**src/rtl/cache_pkg.sv**
```systemverilog
// cache_pkg: shared constants, controller state encoding and address-field
// helpers for the direct-mapped write-back cache controller.
// Address layout: {tag[7:0], index[2:0], offset[4:0]}.
package cache_pkg;

  localparam int ADDR_W  = 16;
  localparam int IDX_W   = 3;
  localparam int OFF_W   = 5;
  localparam int DATA_W  = 8;
  localparam int TAG_W   = ADDR_W - IDX_W - OFF_W;
  localparam int SRAM_AW = IDX_W + OFF_W;
  localparam int N_BLK   = 1 << IDX_W;

  typedef enum logic [2:0] {
    IDLE,
    COMPARE,
    HIT_RD,
    HIT_WR,
    WB_RD,
    WB_WR,
    FILL,
    FILL_END
  } state_t;

  function automatic logic [TAG_W-1:0] addr_tag(input logic [ADDR_W-1:0] a);
    return a[ADDR_W-1 -: TAG_W];
  endfunction

  function automatic logic [IDX_W-1:0] addr_idx(input logic [ADDR_W-1:0] a);
    return a[OFF_W +: IDX_W];
  endfunction

  function automatic logic [OFF_W-1:0] addr_off(input logic [ADDR_W-1:0] a);
    return a[OFF_W-1:0];
  endfunction

endpackage

```
**src/rtl/cache_ctrl_if.sv**
```systemverilog
// cache_ctrl_if: bundles the three buses around the cache controller.
//   CPU  : cpu_cs, cpu_wr_rd, cpu_addr, cpu_din -> ; <- cpu_dout, cpu_rdy
//   SRAM : sram_addr, sram_din, sram_we -> ; <- sram_dout (one cycle latency)
//   MEM  : mem_addr, mem_dout, mem_wr_rd, mem_strb -> ; <- mem_din, mem_ack
// Modport slave is the controller; modport master is the surrounding system.
interface cache_ctrl_if;
  import cache_pkg::*;

  logic                cpu_cs;
  logic                cpu_wr_rd;
  logic [ADDR_W-1:0]   cpu_addr;
  logic [DATA_W-1:0]   cpu_din;
  logic [DATA_W-1:0]   cpu_dout;
  logic                cpu_rdy;

  logic [SRAM_AW-1:0]  sram_addr;
  logic [DATA_W-1:0]   sram_din;
  logic [DATA_W-1:0]   sram_dout;
  logic                sram_we;

  logic [ADDR_W-1:0]   mem_addr;
  logic [DATA_W-1:0]   mem_dout;
  logic [DATA_W-1:0]   mem_din;
  logic                mem_wr_rd;
  logic                mem_strb;
  logic                mem_ack;

  modport slave (
    input  cpu_cs, cpu_wr_rd, cpu_addr, cpu_din, sram_dout, mem_din, mem_ack,
    output cpu_dout, cpu_rdy, sram_addr, sram_din, sram_we,
           mem_addr, mem_dout, mem_wr_rd, mem_strb
  );

  modport master (
    output cpu_cs, cpu_wr_rd, cpu_addr, cpu_din, sram_dout, mem_din, mem_ack,
    input  cpu_dout, cpu_rdy, sram_addr, sram_din, sram_we,
           mem_addr, mem_dout, mem_wr_rd, mem_strb
  );

endinterface

```
**src/rtl/cache_tag_store.sv**
```systemverilog
// cache_tag_store: per-block tag, valid and dirty state.
// Ports:
//   clk, rst         clock, async active-high clear of all state
//   idx              block being looked up / updated
//   tag_q, valid_q,  combinational lookup of block idx
//   dirty_q
//   set_dirty        mark block idx dirty (CPU write hit)
//   fill, fill_tag   install fill_tag at idx, valid=1, dirty=0 (fill done)
module cache_tag_store
  import cache_pkg::*;
(
  input  logic             clk,
  input  logic             rst,
  input  logic [IDX_W-1:0] idx,
  output logic [TAG_W-1:0] tag_q,
  output logic             valid_q,
  output logic             dirty_q,
  input  logic             set_dirty,
  input  logic             fill,
  input  logic [TAG_W-1:0] fill_tag
);

  logic [TAG_W-1:0] tags [N_BLK];
  logic [N_BLK-1:0] valid;
  logic [N_BLK-1:0] dirty;

  assign tag_q   = tags[idx];
  assign valid_q = valid[idx];
  assign dirty_q = dirty[idx];

  always_ff @(posedge clk or posedge rst) begin
    if (rst) begin
      tags  <= '{default: '0};
      valid <= '0;
      dirty <= '0;
    end else if (fill) begin
      tags[idx]  <= fill_tag;
      valid[idx] <= 1'b1;
      dirty[idx] <= 1'b0;
    end else if (set_dirty) begin
      dirty[idx] <= 1'b1;
    end
  end

endmodule

```
**src/rtl/cache_ctrl.sv**
```systemverilog
// cache_ctrl: direct-mapped write-back cache controller, 8 blocks x 32 bytes.
// Ports:
//   clk, rst            clock, async active-high reset
//   bus (slave)         CPU request, cache SRAM and SDRAM handshake buses
//   hit_cnt, miss_cnt   saturating statistics, only with CACHE_STATS_EN
// Build option: define CACHE_STATS_EN to add the hit/miss counters.
//
// state    | meaning
// ---------+--------------------------------------------------------------
// IDLE     | cpu_rdy high, waiting for cpu_cs
// COMPARE  | tag lookup, SRAM read of the requested byte in flight
// HIT_RD   | return SRAM byte to cpu_dout
// HIT_WR   | write CPU byte into SRAM, mark block dirty
// WB_RD    | read dirty byte cnt from SRAM
// WB_WR    | write byte cnt to SDRAM, wait for mem_ack
// FILL     | read byte cnt from SDRAM, write it into SRAM on mem_ack
// FILL_END | install new tag, replay the request through COMPARE
module cache_ctrl
  import cache_pkg::*;
(
  input  logic        clk,
  input  logic        rst,
  cache_ctrl_if.slave bus
`ifdef CACHE_STATS_EN
  ,
  output logic [15:0] hit_cnt,
  output logic [15:0] miss_cnt
`endif
);

  state_t             state, state_nxt;
  logic [OFF_W-1:0]   cnt, cnt_nxt;
  logic [ADDR_W-1:0]  lat_addr;
  logic [DATA_W-1:0]  lat_din;
  logic               lat_wr;
  logic [DATA_W-1:0]  dout_r;
  logic               replay;

  logic [TAG_W-1:0]   req_tag, lk_tag;
  logic [IDX_W-1:0]   req_idx;
  logic [OFF_W-1:0]   req_off;
  logic               lk_valid, lk_dirty, hit;
  logic               set_dirty, fill_done;

  logic [SRAM_AW-1:0] sram_addr;
  logic [DATA_W-1:0]  sram_din;
  logic               sram_we;
  logic [ADDR_W-1:0]  mem_addr;
  logic [DATA_W-1:0]  mem_dout;
  logic               mem_wr_rd;
  logic               mem_strb;

  assign req_tag = addr_tag(lat_addr);
  assign req_idx = addr_idx(lat_addr);
  assign req_off = addr_off(lat_addr);
  assign hit     = lk_valid && (lk_tag == req_tag);

  cache_tag_store u_tags (
    .clk       (clk),
    .rst       (rst),
    .idx       (req_idx),
    .tag_q     (lk_tag),
    .valid_q   (lk_valid),
    .dirty_q   (lk_dirty),
    .set_dirty (set_dirty),
    .fill      (fill_done),
    .fill_tag  (req_tag)
  );

  always_ff @(posedge clk or posedge rst) begin
    if (rst) begin
      state    <= IDLE;
      cnt      <= '0;
      lat_addr <= '0;
      lat_din  <= '0;
      lat_wr   <= 1'b0;
      dout_r   <= '0;
      replay   <= 1'b0;
    end else begin
      state <= state_nxt;
      cnt   <= cnt_nxt;
      if (state == IDLE && bus.cpu_cs) begin
        lat_addr <= bus.cpu_addr;
        lat_din  <= bus.cpu_din;
        lat_wr   <= bus.cpu_wr_rd;
        replay   <= 1'b0;
      end
      if (state == FILL_END) replay <= 1'b1;
      if (state == HIT_RD)   dout_r <= bus.sram_dout;
    end
  end

  // Outputs are decoded from state so that mem_strb falls as soon as rst
  // clears the state register. SRAM address is held through WB_WR so the
  // byte presented on mem_dout stays stable until mem_ack.
  always_comb begin
    state_nxt = state;
    cnt_nxt   = cnt;
    sram_addr = '0;
    sram_din  = '0;
    sram_we   = 1'b0;
    mem_addr  = '0;
    mem_dout  = '0;
    mem_wr_rd = 1'b0;
    mem_strb  = 1'b0;
    set_dirty = 1'b0;
    fill_done = 1'b0;
    case (state)
      IDLE: begin
        if (bus.cpu_cs) state_nxt = COMPARE;
      end
      COMPARE: begin
        sram_addr = {req_idx, req_off};
        cnt_nxt   = '0;
        if (hit)           state_nxt = lat_wr ? HIT_WR : HIT_RD;
        else if (lk_dirty) state_nxt = WB_RD;
        else               state_nxt = FILL;
      end
      HIT_RD: begin
        sram_addr = {req_idx, req_off};
        state_nxt = IDLE;
      end
      HIT_WR: begin
        sram_addr = {req_idx, req_off};
        sram_din  = lat_din;
        sram_we   = 1'b1;
        set_dirty = 1'b1;
        state_nxt = IDLE;
      end
      WB_RD: begin
        sram_addr = {req_idx, cnt};
        state_nxt = WB_WR;
      end
      WB_WR: begin
        sram_addr = {req_idx, cnt};
        mem_strb  = 1'b1;
        mem_wr_rd = 1'b1;
        mem_addr  = {lk_tag, req_idx, cnt};
        mem_dout  = bus.sram_dout;
        if (bus.mem_ack) begin
          if (cnt == '1) begin
            cnt_nxt   = '0;
            state_nxt = FILL;
          end else begin
            cnt_nxt   = cnt + OFF_W'(1);
            state_nxt = WB_RD;
          end
        end
      end
      FILL: begin
        sram_addr = {req_idx, cnt};
        mem_strb  = 1'b1;
        mem_addr  = {req_tag, req_idx, cnt};
        if (bus.mem_ack) begin
          sram_we  = 1'b1;
          sram_din = bus.mem_din;
          if (cnt == '1) begin
            cnt_nxt   = '0;
            state_nxt = FILL_END;
          end else begin
            cnt_nxt = cnt + OFF_W'(1);
          end
        end
      end
      FILL_END: begin
        fill_done = 1'b1;
        state_nxt = COMPARE;
      end
      default: state_nxt = IDLE;
    endcase
  end

  assign bus.cpu_dout  = dout_r;
  assign bus.cpu_rdy   = (state == IDLE);
  assign bus.sram_addr = sram_addr;
  assign bus.sram_din  = sram_din;
  assign bus.sram_we   = sram_we;
  assign bus.mem_addr  = mem_addr;
  assign bus.mem_dout  = mem_dout;
  assign bus.mem_wr_rd = mem_wr_rd;
  assign bus.mem_strb  = mem_strb;

`ifdef CACHE_STATS_EN
  // Only the first COMPARE of a request counts; the post-fill replay
  // would otherwise register every miss as a hit as well.
  always_ff @(posedge clk or posedge rst) begin
    if (rst) begin
      hit_cnt  <= '0;
      miss_cnt <= '0;
    end else if (state == COMPARE && !replay) begin
      if (hit) begin
        if (hit_cnt != 16'hFFFF) hit_cnt <= hit_cnt + 16'd1;
      end else begin
        if (miss_cnt != 16'hFFFF) miss_cnt <= miss_cnt + 16'd1;
      end
    end
  end
`endif

endmodule

```
**src/flat_wrapper.sv**
```systemverilog
// flat-port wrapper written by rule: the top's interface ports become plain ports
module cache_ctrl_flat import cache_pkg::*;
  (clk, rst, bus_cpu_cs, bus_cpu_wr_rd, bus_cpu_addr, bus_cpu_din, bus_sram_dout, bus_mem_din, bus_mem_ack, bus_cpu_dout, bus_cpu_rdy, bus_sram_addr, bus_sram_din, bus_sram_we, bus_mem_addr, bus_mem_dout, bus_mem_wr_rd, bus_mem_strb);
  cache_ctrl_if bus_i ();
  input  logic clk;
  input  logic rst;
  input wire logic [$bits(bus_i.cpu_cs)-1:0] bus_cpu_cs;
  input wire logic [$bits(bus_i.cpu_wr_rd)-1:0] bus_cpu_wr_rd;
  input wire logic [$bits(bus_i.cpu_addr)-1:0] bus_cpu_addr;
  input wire logic [$bits(bus_i.cpu_din)-1:0] bus_cpu_din;
  input wire logic [$bits(bus_i.sram_dout)-1:0] bus_sram_dout;
  input wire logic [$bits(bus_i.mem_din)-1:0] bus_mem_din;
  input wire logic [$bits(bus_i.mem_ack)-1:0] bus_mem_ack;
  output wire logic [$bits(bus_i.cpu_dout)-1:0] bus_cpu_dout;
  output wire logic [$bits(bus_i.cpu_rdy)-1:0] bus_cpu_rdy;
  output wire logic [$bits(bus_i.sram_addr)-1:0] bus_sram_addr;
  output wire logic [$bits(bus_i.sram_din)-1:0] bus_sram_din;
  output wire logic [$bits(bus_i.sram_we)-1:0] bus_sram_we;
  output wire logic [$bits(bus_i.mem_addr)-1:0] bus_mem_addr;
  output wire logic [$bits(bus_i.mem_dout)-1:0] bus_mem_dout;
  output wire logic [$bits(bus_i.mem_wr_rd)-1:0] bus_mem_wr_rd;
  output wire logic [$bits(bus_i.mem_strb)-1:0] bus_mem_strb;
  assign bus_i.cpu_cs = bus_cpu_cs;
  assign bus_i.cpu_wr_rd = bus_cpu_wr_rd;
  assign bus_i.cpu_addr = bus_cpu_addr;
  assign bus_i.cpu_din = bus_cpu_din;
  assign bus_i.sram_dout = bus_sram_dout;
  assign bus_i.mem_din = bus_mem_din;
  assign bus_i.mem_ack = bus_mem_ack;
  assign bus_cpu_dout = bus_i.cpu_dout;
  assign bus_cpu_rdy = bus_i.cpu_rdy;
  assign bus_sram_addr = bus_i.sram_addr;
  assign bus_sram_din = bus_i.sram_din;
  assign bus_sram_we = bus_i.sram_we;
  assign bus_mem_addr = bus_i.mem_addr;
  assign bus_mem_dout = bus_i.mem_dout;
  assign bus_mem_wr_rd = bus_i.mem_wr_rd;
  assign bus_mem_strb = bus_i.mem_strb;
  cache_ctrl u_core (.clk(clk), .rst(rst), .bus(bus_i));
endmodule
```
**config.mk**
```make
export PLATFORM = ihp-sg13g2
export DESIGN_NAME = cache_ctrl_flat
export DESIGN_NICKNAME = d
export VERILOG_FILES = /design/src/rtl/cache_pkg.sv /design/src/rtl/cache_ctrl_if.sv /design/src/rtl/cache_tag_store.sv /design/src/rtl/cache_ctrl.sv /design/src/flat_wrapper.sv
export SDC_FILE = /design/constraint.sdc
export NUM_CORES = 1
export LEC_CHECK = 0
export ABC_AREA = 1
export BUFFER_PORTS_ARGS = -buffer_cell sg13g2_buf_1
export CAP_MARGIN = 10
export CELL_PAD_IN_SITES_DETAIL_PLACEMENT = 1
export CELL_PAD_IN_SITES_GLOBAL_PLACEMENT = 1
export CORE_MARGIN = 17
export CORE_UTILIZATION = 41
export CTS_BUF_LIST = sg13g2_buf_16
export CTS_CLUSTER_SIZE = 5
export DETAILED_ROUTE_END_ITERATION = 8
export PLACE_DENSITY_LB_ADDON = 0.1
export SYNTH_ARGS = -nofsm -noshare
export SYNTH_HDL_FRONTEND = slang
export SYNTH_SLANG_ARGS = --single-unit
export TNS_END_PERCENT = 1
```
**constraint.sdc**
```tcl
create_clock -name clk -period 2.25 [get_ports clk]
set_input_delay 0.1125 -clock clk [delete_from_list [all_inputs] [get_ports clk]]
set_output_delay 0.1125 -clock clk [all_outputs]
set_load 0.01 [all_outputs]
```
==> results of run 1 <==
critical path, cell delays in order (launching register included):
cell and delay (ns):
dfrbpq_1 0.24, buf_1 0.20, nor2_1 0.32, buf_1 0.22, nand2_1 0.08, o21ai_1 0.06, nor2_1 0.10, a21o_1 0.13
o21ai_1 0.04, buf_1 0.12
metrics by stage:
| step | worst slack [ns] | area [µm²] | utilization (%) | cells |
|---|---|---|---|---|
| finish | 0.324 | 14000 | 54.2 | 903 |
| global route | 0.198 | 14000 | 54.2 | 903 |
| CTS | 0.337 | 14000 | 54.2 | 903 |
| detailed placement | 0.448 | 11700 | 45.3 | 845 |
| global placement | 0.451 | 11700 | 45.3 | 845 |
| floorplan | 0.868 | 11000 | - | 720 |
registers in the layout (all words and copies together), names as in the netlist, 3 cells and up:
name,flops
u_core.bus.cpu_dout,8
u_core.cnt,5
u_core.u_tags.tags,64
u_core.u_tags.valid,8
u_core.lat_addr,16
u_core.lat_din,8
u_core.u_tags.dirty,8
u_core.state,3
logic make-up (layout without fill, tap and decap cells):
logic type | after synthesis | after routing | synth area share (%)
buf+inv | 105 | 288 | 7.41
xor+xnor | 2 | 2 | 0.265
mux | 9 | 9 | 1.49
compound gates | 160 | 160 | 13.4
flops | 121 | 121 | 54.0
simple gates | 323 | 323 | 23.4
cell type report:
cell class | count | share of cell area, %
multi-input combinational | 494 | 30.2
clock inverter | 7 | 0.271
clock buffer | 49 | 15.8
sequential | 121 | 42.2
timing repair buffer | 162 | 8.50
inverter | 70 | 3.02
placed cells by master (no fill, tap or decap), types with 12 or more instances in the layout:
master and n:
dfrbpq_1 121, nand2_1 117, nand2_2 13, nand3_1 21
a21oi_1 85, inv_1 67, buf_16 49, o21ai_1 68
nor2_1 135, nor2_2 12, buf_1 160
worst paths after layout:
path,from,endpoint,depth (start not counted)
worst max register to register,u_core.lat_addr[5]$_DFFE_PP0P_,u_core.state[0]$_DFFE_PP0P_,15
worst min-delay path,bus_cpu_addr[2],u_core.lat_addr[2]$_DFFE_PP0P_,3
min in group asynchronous,rst,u_core.u_tags.tags[28]$_DFFE_PP0P_,2
worst min register to register,u_core.u_tags.dirty[7]$_DFFE_PP0P_,u_core.u_tags.dirty[7]$_DFFE_PP0P_,2
max in group asynchronous,rst,u_core.u_tags.tags[51]$_DFFE_PP0P_,5
worst max-delay path,u_core.lat_addr[5]$_DFFE_PP0P_,bus_mem_addr[10],9
power by group through the flow:
stage / clock network, W / registers (W) / logic [W]
6_report: 0.00419 / 0.00465 / 0.00248
3_5_place_dp: 0 / 0.00466 / 0.00247
2_1_floorplan: 0 / 0.00449 / 0.00177
3_3_place_gp: 0 / 0.00465 / 0.00239
5_1_grt: 0.00433 / 0.00473 / 0.00277
4_1_cts: 0.00421 / 0.00466 / 0.00250
timing repair:
action / in CTS / in global routing
hold buffers: 2 / 0
endpoints found under the hold margin: 2 / 0
setup buffers: 0 / 0
layer usage:
metal	routed length, µm	vias to the layer above	share of wire (%)
Metal5	2	-	0.0073
Metal4	569	2	2.1
Metal3	11900	75	44
Metal2	14800	2577	54
Metal1	-	2776	-
==> results.cfg, run 1 <==
[run_status]
outcome = finished, violations left
violations = fanout limit

[power]
p_sw_share_pct = 27.2
p_clk_share_pct = 37.0
intPower_w = 0.00824
p_sw_w = 0.00308
total_power_w = 0.0113
seq_power_share_pct = 41.1
powerDensity_nw_per_um2 = 806
combPwrFrac_pct = 21.9
peakVddDrop_v = 0.00983
power_leakage_nw = 761

[clocking]
numCtsBuffers = 49
htree_levels = 5
cts_tree = done
clk_latency_ns = 0.29
path_clk_slew_ns = 0.02
cts_resized = 0
root_buffer = buf_16
cts.sinks = 121
clock_path_buffers = 3

[logic_synthesis]
yosys.cell_count.top_type = nor2_1
ys_warn_count = 1
synth.yosys.seq_area_share_pct = 54.0
synthesis.nets = 765
syn-mean-instance-area_um2 = 15.2
ys_types = 31
ys_top_cells_by_area = dfrbpq_1 54%, nor2_1 8.9%, nand2_1 7.7%
yosys_register_bits = 121
synth_area_um2 = 11000
postSynthCellCount = 720
synth_top_area_share_pct = 54.0
ys.flop_type = dfrbpq_1
ys_top_cells_by_count = 135 x nor2_1, 121 x dfrbpq_1, 117 x nand2_1
post-synth-top-area-cell = dfrbpq_1

[worst_setup_path]
worstSetupPathType = flip-flop to primary output
cp.arrival_ns = 1.81
rrSetupSlack_ns = 0.38
required_ns = 2.14
cp_max_fo = 8
end_kind = primary output
cp-start-kind = flip-flop

[drt]
vias_per_cell = 6.01
vias = 5430
dr.pass1.iters = 4
wire_per_inst_um = 30.2
totalWireLength_um = 27300
drtIter0Drc = 262
ant_nets = 0
drc = 0

[grt]
grt.total_usage_pct = 9.46
grt_pass1_vias = 5880
metal3_usage_pct = 14.9
grt_overflow = 0
metal2_usage_pct = 23.8
grt_max_degree = 17
grt_pass1_wl_um = 41800
antenna_found_initial = 0
gr-usage-metal4_pct = 0.102
grt_busiest_layer = Metal2

[layout]
multi_input_area_um2 = 4230
nFillCells = 1728
antennaDiodeCount = 0
seq_area_um2 = 5930
nNetsFinal = 943
final_layout_size_suffix_gt1_share_pct = 10.2
area_growth_pct = 27.9

[placed_design]
portBuffers = 96
post-dp-hpwl_um = 21300
gp_congestion = 0.556

[die]
design.core.area_um2 = 25900
rows = 42
die_y_um = 198
io_pins = 97
die_w_um = 198
die_area_um2 = 39000
taps = 0
initial_utilization_pct = 42.4

[timing]
final-max-slew-violation-count = 0
drv_fanout = 1
max_slew_margin_pct = 85.2
setup_viol = 0
max_freq_mhz = 519
whs_ns = 0.0163
finalHoldViolCount = 0
finalCritPeriodShare_pct = 85.6
tns_ns = 0
rsz0062_at_grt = false
min_period_ns = 1.93
fin_skew_ns = 0.00858
tightest_slew_ns = 0.370

[run]
cap_viol_max_count = 0

[worst_hold_path]
min_path_type = input port to flip-flop
No activity file was read; power rests on OpenSTA's default activity.
==> run 2: changes to the inputs <==
--- a/config.mk
+++ b/config.mk
@@ -16,6 +16,7 @@
 export CTS_CLUSTER_SIZE = 5
 export DETAILED_ROUTE_END_ITERATION = 8
 export PLACE_DENSITY_LB_ADDON = 0.1
+export RECOVER_POWER = 25
 export SYNTH_ARGS = -nofsm -noshare
 export SYNTH_HDL_FRONTEND = slang
 export SYNTH_SLANG_ARGS = --single-unit
==> run 2 against run 1 <==
- the run still ends with fanout limit unresolved
- non-clock buffer count is the same
- utilization hardly changed
- largest power group unchanged
- via count did not move
==> results.cfg, run 2 (same netlist as run 1, synthesis figures left out) <==
[layout]
final_layout_size_suffix_gt1_share_pct = 10.1
nNetsFinal = 943
final_area_um2 = 14000
layout_common_cells = 160 x buf_1, 135 x nor2_1, 121 x dfrbpq_1, 117 x nand2_1, 85 x a21oi_1
layout_commonest_cell = buf_1
largest_reg_flops = 64
area_growth_pct = 27.9
regMostFlops = u_core.u_tags.tags
antennaDiodeCount = 0
reg_top3 = u_core.u_tags.tags (64), u_core.lat_addr (16)

[timing]
min_period_ns = 1.93
finalHoldViolCount = 0
max_slew_margin_pct = 85.2
finalCritPeriodShare_pct = 85.6
tns_ns = 0
setup_viol = 0
fin_skew_ns = 0.00858
tightest_slew_ns = 0.370
drv_fanout = 1
max_freq_mhz = 519
final-max-slew-violation-count = 0
rsz0062_at_grt = false

[worst_setup_path]
r2r-end = u_core.state[0]$_DFFE_PP0P_
rr_worst_depth = 15
cp_max_fo = 8
worstSetupPathType = flip-flop to primary output
rrSetupSlack_ns = 0.38
cp-start-kind = flip-flop
end_kind = primary output
required_ns = 2.14
r2r-start = u_core.lat_addr[5]$_DFFE_PP0P_
cp.arrival_ns = 1.81

[die]
die_w_um = 198
rows = 42
io_pins = 97
taps = 0
die_area_um2 = 39000
design.core.area_um2 = 25900
die_y_um = 198
initial_utilization_pct = 42.4

[drt]
vias = 5430
ant_nets = 0
wl_metal4_um = 569
drtIter0Drc = 262
vias_per_cell = 6.01
dr.pass1.iters = 4
routed.top_layer = Metal5
metal2_length_um = 14800
totalWireLength_um = 27300
wire_per_inst_um = 30.2
drc = 0
wl_metal3_um = 11900

[clocking]
path_clk_slew_ns = 0.02
clk_latency_ns = 0.29
clock_path_buffers = 3
postCtsSetupRepairBufs = 0
htree_levels = 5
cts_resized = 0
root_buffer = buf_16
cts.sinks = 121
numCtsBuffers = 49
cts_tree = done

[placed_design]
gp_congestion = 0.556
portBuffers = 96
post-dp-hpwl_um = 21300
postPlaceCellArea_um2 = 11700

[worst_hold_path]
min_path_type = input port to flip-flop
holdPathStages = 3
min_to = u_core.lat_addr[2]$_DFFE_PP0P_
worstHoldStart = bus_cpu_addr[2]

[power]
combPwrFrac_pct = 21.9
p_sw_w = 0.00308
seq_power_share_pct = 41.1
intPower_w = 0.00824
powerDensity_nw_per_um2 = 807
peakVddDrop_v = 0.00983
power_leakage_nw = 761
p_clk_share_pct = 37.0
p_sw_share_pct = 27.2

[grt]
grt.total_usage_pct = 9.46
grt_max_degree = 17
grt_overflow = 0
grt_pass1_wl_um = 41800
antenna_found_initial = 0
grt_pass1_vias = 5880

[run]
cap_viol_max_count = 0

[run_status]
violations = fanout limit
outcome = finished, violations left
run 2: repair_timing:
action                                 CTS  global route
hold buffers                             2             0
endpoints found under the hold margin    2             0
setup endpoints to repair                0             0
run 2: final cells by class:
| class | count | area [µm²] |
|---|---|---|
| inverter | 70 | 423 |
| timing repair buffer | 162 | 1190 |
| sequential | 121 | 5930 |
| fill | 1728 | 11900 |
| clock buffer | 49 | 2220 |
| clock inverter | 7 | 38.1 |
| multi-input combinational | 494 | 4230 |
run 2: how the worst max path moves through the flow:
stage / from / endpoint / slack [ns] / cells after the start
floorplan: rst / u_core.bus.cpu_dout[0]$_DFFE_PP0P_ / 0.87 / 1
CTS: u_core.lat_addr[5]$_DFFE_PP0P_ / bus_mem_addr[10] / 0.34 / 9
finish: u_core.lat_addr[5]$_DFFE_PP0P_ / bus_mem_addr[10] / 0.32 / 9
detailed placement: u_core.lat_addr[5]$_DFFE_PP0P_ / u_core.state[1]$_DFFE_PP0P_ / 0.45 / 14
global route: u_core.state[0]$_DFFE_PP0P_ / bus_mem_dout[0] / 0.20 / 8
global placement: u_core.lat_addr[5]$_DFFE_PP0P_ / u_core.state[0]$_DFFE_PP0P_ / 0.45 / 14
run 2: power groups by stage:
stage / clock, W / combinational, W / sequential, W
global placement: 0 / 0.00239 / 0.00465
CTS: 0.00421 / 0.00250 / 0.00466
global route: 0.00433 / 0.00277 / 0.00473
detailed placement: 0 / 0.00247 / 0.00466
finish: 0.00419 / 0.00248 / 0.00465
floorplan: 0 / 0.00177 / 0.00449
run 2: routing by layer:
layer | vias up | track usage, %
Metal5 | - | 0
Metal4 | 2 | 0.102
Metal3 | 75 | 14.9
Metal2 | 2577 | 23.8
Metal1 | 2776 | -
run 2: critical path, stage by stage (launching register included):
cell      delay [ns]
dfrbpq_1        0.24
buf_1           0.20
nor2_1          0.32
buf_1           0.22
nand2_1         0.08
o21ai_1         0.06
nor2_1          0.10
a21o_1          0.13
o21ai_1         0.04
buf_1           0.12
run 2: stage by stage:
stage	cells	utilization (%)	power [W]	worst slack [ns]	hold slack [ns]
2_1_floorplan	720	-	0.00626	0.868	0.227
3_3_place_gp	845	45.3	0.00704	0.451	0.271
3_5_place_dp	845	45.3	0.00714	0.448	0.278
4_1_cts	903	54.2	0.0114	0.337	0.000693
5_1_grt	903	54.2	0.0118	0.198	0.00432
6_report	903	54.2	0.0113	0.324	0.0163
==> run 3: changes to the inputs <==
--- a/config.mk
+++ b/config.mk
@@ -13,6 +13,7 @@
 export CORE_MARGIN = 17
 export CORE_UTILIZATION = 41
 export CTS_BUF_LIST = sg13g2_buf_16
+export CTS_CLUSTER_DIAMETER = 150
 export CTS_CLUSTER_SIZE = 5
 export DETAILED_ROUTE_END_ITERATION = 8
 export PLACE_DENSITY_LB_ADDON = 0.1
==> constraint.sdc (replaced) <==
create_clock -name clk -period 2.25 [get_ports clk]
set_input_delay 0.45 -clock clk [delete_from_list [all_inputs] [get_ports clk]]
set_output_delay 0.45 -clock clk [all_outputs]
set_load 0.01 [all_outputs]
==> run 3 against run 2 <==
- the run still ends with fanout limit unresolved
- sequential cell count did not move
- sequential power about the same
- via count fell by 0.35%
- fmax shrank 5.9%
- worst hold slack better by 0.27 ns
- design area barely moved
- critical path depth is 1 higher
- worst setup slack lost 0.12 ns
- die area unchanged
- non-clock buffer count unchanged
- first-iteration DRC count decreased by 1.1%
- critical endpoint unchanged
- largest cell class unchanged
- highest routed layer is now Metal4
==> results.cfg, run 3 (same netlist as run 1, synthesis figures left out) <==
[run_status]
outcome = finished, violations left
violations = fanout limit

[die]
initial_utilization_pct = 42.4
design.core.area_um2 = 25900
rows = 42
die_area_um2 = 39000
io_pins = 97
die_w_um = 198
taps = 0
die_y_um = 198

[grt]
metal3_usage_pct = 15.3
grt_max_degree = 17
grt_busiest_layer = Metal2
grt_overflow = 0
gr-usage-metal4_pct = 0.170
antenna_found_initial = 0
metal2_usage_pct = 23.8
grt_pass1_vias = 5868
grt_pass1_wl_um = 42200
grt.total_usage_pct = 9.58

[clocking]
clk_latency_ns = 0.29
cts_tree = done
cts.sinks = 121
clock_path_buffers = 3
ctsHoldBuffers = 0
path_clk_slew_ns = 0.02
postCtsSetupRepairBufs = 0
root_buffer = buf_16
numCtsBuffers = 49
cts_resized = 0
htree_levels = 5

[layout]
area_growth_pct = 28.0
nNetsFinal = 943
final_layout_size_suffix_gt1_share_pct = 10.9
antennaDiodeCount = 0
largest_reg_flops = 64
multi_input_area_um2 = 4240
layout_commonest_cell = buf_1
layout_common_cells = 157 x buf_1, 134 x nor2_1, 121 x dfrbpq_1, 117 x nand2_1, 85 x a21oi_1
reg_top3 = u_core.u_tags.tags (64), u_core.lat_addr (16)
seq_area_um2 = 5930
final_area_um2 = 14000
regMostFlops = u_core.u_tags.tags
nFillCells = 1743

[power]
power_leakage_nw = 758
powerDensity_nw_per_um2 = 806
peakVddDrop_v = 0.00645

[timing]
final-max-slew-violation-count = 0
fin_skew_ns = 0.00573
drv_fanout = 1
max_slew_margin_pct = 83.2
finalCritPeriodShare_pct = 91.0
tns_ns = 0
max_freq_mhz = 489
setup_viol = 0
min_period_ns = 2.05
tightest_slew_ns = 0.421
whs_ns = 0.288
finalHoldViolCount = 0
rsz0062_at_grt = false

[drt]
ant_nets = 0
wire_per_inst_um = 30.4
drc = 0
dr.pass1.iters = 4
vias_per_cell = 5.99
vias = 5411
drtIter0Drc = 259
totalWireLength_um = 27500

[worst_setup_path]
required_ns = 1.80
cp-start-kind = flip-flop
cp.arrival_ns = 1.60
cp_max_fo = 8
end_kind = primary output
worstSetupPathType = flip-flop to primary output

[placed_design]
gp_congestion = 0.547
postPlaceCellArea_um2 = 11800
portBuffers = 96
post-dp-hpwl_um = 21300

[worst_hold_path]
min_path_type = flip-flop to flip-flop

[run]
cap_viol_max_count = 0
-- run 3: power breakdown --
part / switching [W] / total (W) / internal [W]
logic: 0.00162 / 0.00247 / 0.000855
clock network: 0.00103 / 0.00419 / 0.00316
registers: 0.000420 / 0.00466 / 0.00424
total: 0.00307 / 0.0113 / 0.00825
-- run 3: final timing paths --
| path | start | to | slack (ns) | cells past startpoint |
|---|---|---|---|---|
| worst max register to register | u_core.lat_addr[7]$_DFFE_PP0P_ | u_core.state[1]$_DFFE_PP0P_ | 0.52 | 16 |
| worst max-delay path | u_core.lat_addr[6]$_DFFE_PP0P_ | bus_mem_addr[10] | 0.20 | 10 |
| min in group asynchronous | rst | u_core.u_tags.tags[61]$_DFFE_PP0P_ | 0.54 | 2 |
| max in group asynchronous | rst | u_core.u_tags.tags[62]$_DFFE_PP0P_ | 1.14 | 4 |
| worst min-delay path | u_core.u_tags.dirty[1]$_DFFE_PP0P_ | u_core.u_tags.dirty[1]$_DFFE_PP0P_ | 0.29 | 2 |
| worst min register to register | u_core.u_tags.dirty[1]$_DFFE_PP0P_ | u_core.u_tags.dirty[1]$_DFFE_PP0P_ | 0.29 | 2 |
-- run 3: routing by layer --
| metal | wire (µm) | part of all wire [%] |
|---|---|---|
| Metal5 | 0 | 0 |
| Metal4 | 776 | 2.8 |
| Metal3 | 12200 | 45 |
| Metal2 | 14500 | 53 |
-- run 3: final cells by class --
type                    count  area share (%)
inverters                  70            3.01
multi-input cells         494            30.2
clock inverters             7           0.271
clock buffers              49            15.8
flip-flops and latches    121            42.2
repair buffers            162            8.47
-- run 3: per-stage QoR --
step                      utilization [%]  setup WS (ns)  instances  power [W]
after floorplan                         -          0.531        720    0.00626
after global placement               45.4          0.419        847    0.00707
after detailed placement             45.4          0.344        847    0.00715
after CTS                            54.2         0.0601        903     0.0114
after global routing                 54.2         0.0304        903     0.0119
final                                54.2          0.204        903     0.0113
-- run 3: worst max-delay path: stages (launching register included) --
cell and delay (ns):
dfrbpq_1 0.18, buf_1 0.22, inv_4 0.10, nor3_2 0.11
buf_2 0.18, nand2_1 0.08, o21ai_1 0.07, nor2_1 0.10
a21o_1 0.12, o21ai_1 0.04, buf_1 0.13
